==> config.mk <==
export PLATFORM = asap7
export DESIGN_NAME = program_sequencer_mc_flat
export DESIGN_NICKNAME = d
export VERILOG_FILES = /design/src/rtl/program_sequencer_mc_if.sv /design/src/rtl/program_sequencer_mc.sv /design/src/flat_wrapper.sv
export SDC_FILE = /design/constraint.sdc
export NUM_CORES = 1
export LEC_CHECK = 0
export BUFFER_PORTS_ARGS = -buffer_cell BUFx4_ASAP7_75t_R
export CORE_UTILIZATION = 45
export CORNER = TC
export CTS_CLUSTER_SIZE = 40
export DETAILED_ROUTE_END_ITERATION = 12
export PLACE_DENSITY = 0.66
export SETUP_SLACK_MARGIN = 40.0
export SYNTH_ARGS = -nofsm -noshare
export SYNTH_HDL_FRONTEND = slang
export SYNTH_SLANG_ARGS = --single-unit
==> constraint.sdc <==
# times in ps, capacitances in fF
create_clock -name clk -period 458 [get_ports clk]
set_input_delay 22.9 -clock clk [delete_from_list [all_inputs] [get_ports clk]]
set_output_delay 22.9 -clock clk [all_outputs]
set_load 2 [all_outputs]
==> src/rtl/program_sequencer_mc_if.sv <==
// rtl/program_sequencer_mc_if.sv - decoder/ROM/cache-side bus of program_sequencer_mc (miss_count with PS_MISS_COUNT_EN)
interface program_sequencer_mc_if #(
   parameter int PC_WIDTH   = 8,
   parameter int JMP_WIDTH  = 4,
   parameter int WORDS_LOG2 = 5,
   parameter int LINES_LOG2 = 1
);
   logic                             sync_reset;
   logic [JMP_WIDTH-1:0]             jmp_addr;
   logic                             jmp;
   logic                             jmp_nz;
   logic                             dont_jmp;
   logic [PC_WIDTH-1:0]              pc;
   logic                             hold_out;
   logic [PC_WIDTH-1:0]              rom_address;
   logic                             cache_wren;
   logic [LINES_LOG2+WORDS_LOG2-1:0] cache_wroffset;
   logic [LINES_LOG2+WORDS_LOG2-1:0] cache_rdoffset;
`ifdef PS_MISS_COUNT_EN
   logic [15:0]                      miss_count;

   modport master (
      input  sync_reset, jmp_addr, jmp, jmp_nz, dont_jmp,
      output pc, hold_out, rom_address, cache_wren, cache_wroffset, cache_rdoffset, miss_count
   );
   modport slave (
      output sync_reset, jmp_addr, jmp, jmp_nz, dont_jmp,
      input  pc, hold_out, rom_address, cache_wren, cache_wroffset, cache_rdoffset, miss_count
   );
`else
   modport master (
      input  sync_reset, jmp_addr, jmp, jmp_nz, dont_jmp,
      output pc, hold_out, rom_address, cache_wren, cache_wroffset, cache_rdoffset
   );
   modport slave (
      output sync_reset, jmp_addr, jmp, jmp_nz, dont_jmp,
      input  pc, hold_out, rom_address, cache_wren, cache_wroffset, cache_rdoffset
   );
`endif
endinterface

==> src/rtl/program_sequencer_mc.sv <==
// rtl/program_sequencer_mc.sv - program sequencer with direct-mapped instruction cache and ROM line fill
// Optional miss counter enabled by defining PS_MISS_COUNT_EN.
module program_sequencer_mc #(
   parameter int PC_WIDTH   = 8,
   parameter int JMP_WIDTH  = 4,
   parameter int WORDS_LOG2 = 5,
   parameter int LINES_LOG2 = 1
) (
   input  logic clk,
   input  logic reset_n,
   program_sequencer_mc_if.master bus
);
   localparam int OFF_W  = LINES_LOG2 + WORDS_LOG2;
   localparam int TAG_W  = PC_WIDTH - OFF_W;
   localparam int NLINES = 1 << LINES_LOG2;
   localparam logic [WORDS_LOG2-1:0] LAST_K = '1;

   typedef enum logic [1:0] {RUN, FILL, DRAIN} state_t;

   state_t                 state, state_nx;
   logic [PC_WIDTH-1:0]    pc_q, pm_addr, miss_addr;
   logic [WORDS_LOG2-1:0]  k;
   logic [TAG_W-1:0]       tags [NLINES];
   logic [NLINES-1:0]      valid;
   logic                   reset_pending;
   logic                   hit;
   logic                   wren_q;
   logic [OFF_W-1:0]       wroffset_q, rdoffset_q;
   logic [LINES_LOG2-1:0]  pm_line, miss_line;
   logic [TAG_W-1:0]       pm_tag, miss_tag;
`ifdef PS_MISS_COUNT_EN
   logic [15:0]            miss_cnt;
   assign bus.miss_count = miss_cnt;
`endif

   assign pm_line   = pm_addr[OFF_W-1:WORDS_LOG2];
   assign pm_tag    = pm_addr[PC_WIDTH-1:OFF_W];
   assign miss_line = miss_addr[OFF_W-1:WORDS_LOG2];
   assign miss_tag  = miss_addr[PC_WIDTH-1:OFF_W];

   always_comb begin
      pm_addr = pc_q + PC_WIDTH'(1);
      if (reset_pending)
         pm_addr = '0;
      else if (bus.jmp | (bus.jmp_nz & ~bus.dont_jmp))
         pm_addr = {bus.jmp_addr, {(PC_WIDTH-JMP_WIDTH){1'b0}}};
   end

   assign hit = valid[pm_line] && (tags[pm_line] == pm_tag);

   always_ff @(posedge clk or negedge reset_n) begin
      if (!reset_n) state <= RUN;
      else          state <= state_nx;
   end

   always_comb begin
      state_nx = state;
      case (state)
         RUN:     if (!hit) state_nx = FILL;
         FILL:    if (k == LAST_K) state_nx = DRAIN;
         DRAIN:   state_nx = RUN;
         default: state_nx = RUN;
      endcase
      if (bus.sync_reset) state_nx = RUN;
   end

   always_comb begin
      bus.hold_out = bus.sync_reset | (state != RUN) | ~hit;
      if (state == FILL)
         bus.rom_address = {miss_addr[PC_WIDTH-1:WORDS_LOG2], k};
      else
         bus.rom_address = {pm_addr[PC_WIDTH-1:WORDS_LOG2], {WORDS_LOG2{1'b0}}};
   end

   // The write stage trails FILL by one register to line up with ROM read latency.
   always_ff @(posedge clk or negedge reset_n) begin
      if (!reset_n) begin
         pc_q          <= '0;
         miss_addr     <= '0;
         k             <= '0;
         valid         <= '0;
         reset_pending <= 1'b1;
         wren_q        <= 1'b0;
         wroffset_q    <= '0;
         rdoffset_q    <= '0;
         for (int i = 0; i < NLINES; i++) tags[i] <= '0;
`ifdef PS_MISS_COUNT_EN
         miss_cnt      <= '0;
`endif
      end else if (bus.sync_reset) begin
         valid         <= '0;
         reset_pending <= 1'b1;
         pc_q          <= '0;
         wren_q        <= 1'b0;
         k             <= '0;
`ifdef PS_MISS_COUNT_EN
         miss_cnt      <= '0;
`endif
      end else begin
         wren_q     <= (state == FILL);
         wroffset_q <= {miss_line, k};
         case (state)
            RUN: begin
               if (hit) begin
                  pc_q          <= pm_addr;
                  rdoffset_q    <= pm_addr[OFF_W-1:0];
                  reset_pending <= 1'b0;
               end else begin
                  miss_addr <= pm_addr;
                  k         <= '0;
`ifdef PS_MISS_COUNT_EN
                  if (miss_cnt != 16'hFFFF) miss_cnt <= miss_cnt + 16'd1;
`endif
               end
            end
            FILL: k <= k + WORDS_LOG2'(1);
            DRAIN: begin
               valid[miss_line] <= 1'b1;
               tags[miss_line]  <= miss_tag;
               pc_q             <= miss_addr;
               rdoffset_q       <= miss_addr[OFF_W-1:0];
               reset_pending    <= 1'b0;
            end
            default: ;
         endcase
      end
   end

   assign bus.pc             = pc_q;
   assign bus.cache_wren     = wren_q;
   assign bus.cache_wroffset = wroffset_q;
   assign bus.cache_rdoffset = rdoffset_q;
endmodule

==> src/flat_wrapper.sv <==
// flat-port wrapper written by rule: the top's interface ports become plain ports
module program_sequencer_mc_flat 
#(
   parameter int PC_WIDTH   = 8,
   parameter int JMP_WIDTH  = 4,
   parameter int WORDS_LOG2 = 5,
   parameter int LINES_LOG2 = 1
)
  (clk, reset_n, bus_sync_reset, bus_jmp_addr, bus_jmp, bus_jmp_nz, bus_dont_jmp, bus_pc, bus_hold_out, bus_rom_address, bus_cache_wren, bus_cache_wroffset, bus_cache_rdoffset);
  program_sequencer_mc_if #(.PC_WIDTH(PC_WIDTH), .JMP_WIDTH(JMP_WIDTH), .WORDS_LOG2(WORDS_LOG2), .LINES_LOG2(LINES_LOG2)) bus_i ();
  input  logic clk;
  input  logic reset_n;
  input wire logic [$bits(bus_i.sync_reset)-1:0] bus_sync_reset;
  input wire logic [$bits(bus_i.jmp_addr)-1:0] bus_jmp_addr;
  input wire logic [$bits(bus_i.jmp)-1:0] bus_jmp;
  input wire logic [$bits(bus_i.jmp_nz)-1:0] bus_jmp_nz;
  input wire logic [$bits(bus_i.dont_jmp)-1:0] bus_dont_jmp;
  output wire logic [$bits(bus_i.pc)-1:0] bus_pc;
  output wire logic [$bits(bus_i.hold_out)-1:0] bus_hold_out;
  output wire logic [$bits(bus_i.rom_address)-1:0] bus_rom_address;
  output wire logic [$bits(bus_i.cache_wren)-1:0] bus_cache_wren;
  output wire logic [$bits(bus_i.cache_wroffset)-1:0] bus_cache_wroffset;
  output wire logic [$bits(bus_i.cache_rdoffset)-1:0] bus_cache_rdoffset;
  assign bus_i.sync_reset = bus_sync_reset;
  assign bus_i.jmp_addr = bus_jmp_addr;
  assign bus_i.jmp = bus_jmp;
  assign bus_i.jmp_nz = bus_jmp_nz;
  assign bus_i.dont_jmp = bus_dont_jmp;
  assign bus_pc = bus_i.pc;
  assign bus_hold_out = bus_i.hold_out;
  assign bus_rom_address = bus_i.rom_address;
  assign bus_cache_wren = bus_i.cache_wren;
  assign bus_cache_wroffset = bus_i.cache_wroffset;
  assign bus_cache_rdoffset = bus_i.cache_rdoffset;
  program_sequencer_mc #(.PC_WIDTH(PC_WIDTH), .JMP_WIDTH(JMP_WIDTH), .WORDS_LOG2(WORDS_LOG2), .LINES_LOG2(LINES_LOG2)) u_core (.clk(clk), .reset_n(reset_n), .bus(bus_i));
endmodule
* After elaboration in Yosys (flattened, before gate mapping) *
Cells that the tools add are included.

storage, ports and cells
  bits in registers = 43

cells by class
  add/subtract/negate cells = 2
  reductions and logical operators = 15
  mux-type cells = 31
  order comparisons = 6
  bitwise operators = 10
  eq/ne operators = 8

operator list
  cell                   count
  $mux W8                5
  $mux W2                9
  $pmux W8 S2            1
  $pmux W6 S2            1
  $mux W5                2
  $pmux W5 S2            1
  $add A8 B1 Y8 const B  1
  $reduce_and A2 Y1      4
  $mux W1                6
  $mux W6                1
  $ne A3 B2 Y1 const B   2
  $reduce_and A3 Y1      2
  $reduce_bool A2 Y1     3
  $reduce_bool A3 Y1     2
  $add A5 B1 Y5 const B  1
  $eq A5 B5 Y1 const B   1
  $bwmux W4              1
  $ge A2 B2 Y1 const B   2
  $lt A1 B2 Y1 const B   2
  $not A1 Y2             2
  $pmux W2 S2            1
  $logic_and A1 B1 Y1    3
  $ne A3 B3 Y1 const B   1
  $not A1 Y1             3
  other kinds (13)       15

* Longest topological paths before layout *
  depth after elaboration = 14
  gate-level depth with buffers = 11

* Worst setup path before layout *
OpenSTA, ideal clock, no wires.

  kind = reg-to-reg
  start point = register u_core.pc_q[1] (netlist: u_core.bus.pc[1])
  end point = register u_core.miss_addr[6]
  slack = 47.1 ps
  data required time = 430.9 ps
  stages on the path, launching flop included = 11
  setup time = 27.1 ps
  period minus slack after synthesis = 410.9 ps
  buffers on the path = 2
  arrival = 383.8 ps
  cell sequence = DFFASRHQNx1 > OR5x1 > BUFx3 > OA221x2 > AO22x2 > AO32x1 > XOR2x2 > AO31x2 > BUFx4f > NOR3x1 > AOI21x1

between the ends
  cells in the longest elaborated chain, start to end = 11
  elaborated cells between the ends (all ways) = 13
  those cells by class = add/sub (1); eq/ne (1); mux (7); bitwise (2); reduce/logical (2)

RTL lines
  what                                         line                         text
  from (decl)                                  program_sequencer_mc.sv:21   logic [PC_WIDTH-1:0] pc_q, pm_addr, miss_addr;
  from (signal assigned)                       program_sequencer_mc.sv:105  pc_q <= pm_addr;
  from (signal assigned)                       program_sequencer_mc.sv:120  pc_q <= miss_addr;
  $add A8 B1 Y8 (*)                            program_sequencer_mc.sv:42   pm_addr = pc_q + PC_WIDTH'(1);
  $mux W8 (*)                                  program_sequencer_mc.sv:45   else if (bus.jmp | (bus.jmp_nz & ~bus.dont_jmp))
  $mux W8 (*)                                  program_sequencer_mc.sv:43   if (reset_pending)
  $not A1 Y2 (implied by the code)             program_sequencer_mc.sv:49   assign hit = valid[pm_line] && (tags[pm_line] == pm_tag);
  $mux W2 (implied by the code) (3 in series)  program_sequencer_mc.sv:49
  $eq A2 B2 Y1                                 program_sequencer_mc.sv:49
  $logic_and A1 B1 Y1                          program_sequencer_mc.sv:49
  $not A1 Y1                                   -
  $reduce_and A3 Y1 (no line)                  -
  to (signal assigned)                         program_sequencer_mc.sv:109  miss_addr <= pm_addr;
  to (decl)                                    program_sequencer_mc.sv:21

Mark *: on every way between the ends. The rest lies on a longest branch, timed or not. The select of a mux whose other input is x is not followed.
A chain may end at the register's enable or synchronous reset.

* Worst setup path after layout *
  start point = register u_core.pc_q[3] (netlist: u_core.bus.pc[3])
  end point = output port bus_hold_out

between the ends
  cells in the longest elaborated chain, start to end = 11
  elaborated cells between the ends (all ways) = 13
  those cells by class = add/sub (1); eq/ne (1); mux (7); bitwise (3); reduce/logical (1)

RTL lines
  what                                         line                        text
  $add A8 B1 Y8 (*)                            program_sequencer_mc.sv:42
  $mux W8 (*)                                  program_sequencer_mc.sv:45
  $mux W8 (*)                                  program_sequencer_mc.sv:43
  $not A1 Y2 (implied by the code)             program_sequencer_mc.sv:49
  $mux W2 (implied by the code) (3 in series)  program_sequencer_mc.sv:49
  $eq A2 B2 Y1                                 program_sequencer_mc.sv:49
  $logic_and A1 B1 Y1 (*)                      program_sequencer_mc.sv:49
  $not A1 Y1 (*)                               program_sequencer_mc.sv:68  bus.hold_out = bus.sync_reset | (state != RUN) | ~hit;
  $or A1 B1 Y1 (*)                             program_sequencer_mc.sv:68
  to (decl)                                    flat_wrapper.sv:19          output wire logic [$bits(bus_i.hold_out)-1:0] bus_hold_out;

Marked as above.

==> results_dict.tcl <==
set metrics [dict create \
    cp-end-kind "output pin" \
    drc 0 \
    cts_tree "built" \
    finalMaxSlewViolations 0 \
    cts_buffer_depth 2 \
    fin_nets 373 \
    hold_violations 0 \
    comb_power_share 0.218 \
    fin_setup_tns_ps 0 \
    vdd_drop_max_mv 1.27 \
    wl_per_cell_um 1.83 \
    grt_first_pass_wirelength_um 1270 \
    rsz0062_at_grt "yes" \
    dr_wl_m3_um 385 \
    via_count 2824 \
    floorplan.rows 33 \
    wl_m2_um 305 \
    path_clk_slew_ps 41 \
    setup_viol 0 \
    ys_seq_elements 43 \
    p_sw_mw 0.0673 \
    syn-instance-count 270 \
    worstPathRequired_ps 435 \
    fmax_ghz 2.36 \
    slew_headroom 0.541 \
    grt_pass1_vias 2642 \
    clock_latency_ps 55 \
    numClockSinks 43 \
    tightest_slew_ps 147 \
    dr_wl_m4_um 71 \
    cellPowerDensity_mw_per_mm2 4030 \
    drt_iter0_markers 64 \
    period_minus_slack_ps 423 \
    io_buffers 39 \
    min_path_type "primary input to register" \
    wl_um 787 \
    yosys-top-cells-area "DFFASRHQNx1, OA21x2, AND3x1, INVx1, AOI21x1" \
    holdWs_ps 10.2 \
    synth_top_area_share 0.430 \
    htreeDepth 2 \
    cts_buffers 5 \
    syn_to_final_growth_pct 23.7 \
    vias_per_cell 6.57 \
    top_layer "M5" \
    overflow 0 \
    core_area_um2 81.3 \
    die-area_um2 125 \
    sw_frac_of_total 0.356 \
    antenna_cells 0 \
    gp_congestion 0.546 \
    num_io_pins 40 \
    die_w_um 11.2 \
    track_usage 0.0791 \
    antenna_left 0 \
    syn_area_um2 38.0 \
    first_pass_iters 4 \
    power.internal_mw 0.122 \
    p_leak_nw 39.0 \
    yosysSeqAreaShare 0.430 \
    clkPwrFrac 0.319 \
    fin_skew_ps 6.13 \
    path_max_fanout 6 \
    dp.final_hpwl_um 564 \
    outcome "complete, no violations" \
    die_h_um 11.2 \
    layout-drive-gt1-share 0.335 \
    arrival_ps 400 \
    syn-mean-instance-area_um2 0.141 \
    start_util 0.467 \
    yosys_warnings 1 \
    seqPwrFrac 0.463 \
    cts_root_buf "BUFx2" \
    crit_type "register to output pin" \
    crit_path_start_kind "register" \
    synth.distinct_cells 34 \
    min_period_over_period 0.924 \
    grt_max_degree 34 \
    fill_cells 472 \
    most-common-layout-cells "DFFASRHQNx1, TIEHIx1, INVx1, BUFx4" \
    synth_top_cell_by_area "DFFASRHQNx1" \
    maxCapViolCount 0 \
]
## synthesized netlist by cell type, drive strengths merged
library cell	instances
XNOR2	3
AO32	5
NAND2	18
AND2	8
XOR2	2
AOI21	14
BUF	18
AND5	2
AND3	20
OA211	3
OR4	2
INV	38
OA221	1
AO22	1
OR3	12
AND4	3
TIEHI	1
AO31	1
AO21	16
DFFASRHQN	43
NOR2	11
OA21	20
OAI21	6
AOI211	8
NOR3	7
OR2	5
AO211	1
OR5	1
## cell families after synthesis
family / synth area share
buffers and inverters: 0.0857
DFF: 0.430
xor gates and xnor gates: 0.0211
other: 0.00115
and+or+nand+nor: 0.225
AOI/OAI and AO/OA: 0.238
## power groups by stage
| stage | registers [mW] | clock network, mW | logic (mW) |
|---|---|---|---|
| 2_1_floorplan | 0.0884 | 0 | 0.0293 |
| 5_1_grt | 0.0878 | 0.0638 | 0.0433 |
| 3_5_place_dp | 0.0903 | 0 | 0.0397 |
| 6_report | 0.0874 | 0.0603 | 0.0412 |
| 3_3_place_gp | 0.0903 | 0 | 0.0396 |
| 4_1_cts | 0.0874 | 0.0614 | 0.0409 |
## worst paths after layout
kind	startpoint	to	slack, ps	cells after the start
setup / recovery	u_core.bus.pc[3]$_DFFE_PN0P_	bus_hold_out	35	8
hold / removal	bus_sync_reset	u_core.valid[0]$_DFFE_PN0P_	10	3
setup reg to reg	u_core.bus.pc[3]$_DFFE_PN0P_	u_core.reset_pending$_DFFE_PN1P_	44	9
hold reg to reg	u_core.miss_addr[0]$_DFFE_PN0P_	u_core.miss_addr[0]$_DFFE_PN0P_	55	1
max in group asynchronous	reset_n	u_core.bus.cache_rdoffset[2]$_DFFE_PN0P_	349	5
min in group asynchronous	reset_n	u_core.bus.pc[6]$_DFFE_PN0P_	12	4
## worst max-delay path: stages, from the launching register on
cell and delay, ps:
DFFASRHQNx1 68, OR5x1 68, OA221x2 39, AO22x2 30, AO32x1 32, XOR2x2 36, AND5x1 41, INVx1 11
BUFx4f 19
## cell type report
type	count	area, um2	share of cell area
Multi-Input combinational cell	170	18.4	0.393
Sequential cell	43	16.3	0.347
Timing Repair Buffer	62	5.99	0.128
Tap cell	66	1.92	0.0410
Tie cell	43	1.88	0.0401
Inverter	38	1.66	0.0354
Clock buffer	7	0.642	0.0137
Clock inverter	1	0.0875	0.00186
## state kept, by name (all words and copies together) (netlist names)
name and cells:
u_core.state 2, u_core.bus.cache_wroffset 6, u_core.miss_addr 8, u_core.valid 2, u_core.bus.pc 8, u_core.k 5, u_core.reset_pending 1, u_core.bus.cache_rdoffset 6
u_core.tags 4, u_core.bus.cache_wren 1
## routing by layer
metal | up-vias | global-route usage
M2 | 1574 | 0.186
M4 | 31 | 0.0182
M6 | 0 | 0
M5 | 0 | 0.0216
M7 | - | 0
M3 | 164 | 0.160
M1 | 1055 | -
## per-stage QoR
| step | setup WS, ps | util | power (mW) | area [um2] | instances |
|---|---|---|---|---|---|
| after floorplan | 47.1 | - | 0.118 | 39.8 | 312 |
| after global placement | 31.6 | 0.554 | 0.130 | 45.1 | 410 |
| after detailed placement | 26.3 | 0.554 | 0.130 | 45.1 | 410 |
| after CTS | 31.4 | 0.574 | 0.190 | 46.7 | 429 |
| after global routing | 24.5 | 0.577 | 0.195 | 46.9 | 430 |
| final | 34.7 | 0.577 | 0.189 | 46.9 | 430 |
## what timing repair did
item / 4_1_cts / 5_1_grt
hold endpoints to repair: 51 / 0
pin swaps: 10 / 3
setup buffers: 6 / 1
hold buffers: 5 / 0
gates resized for setup: 1 / 3
setup endpoints to repair: 24 / 19
Power figures use the tool's default switching activity.
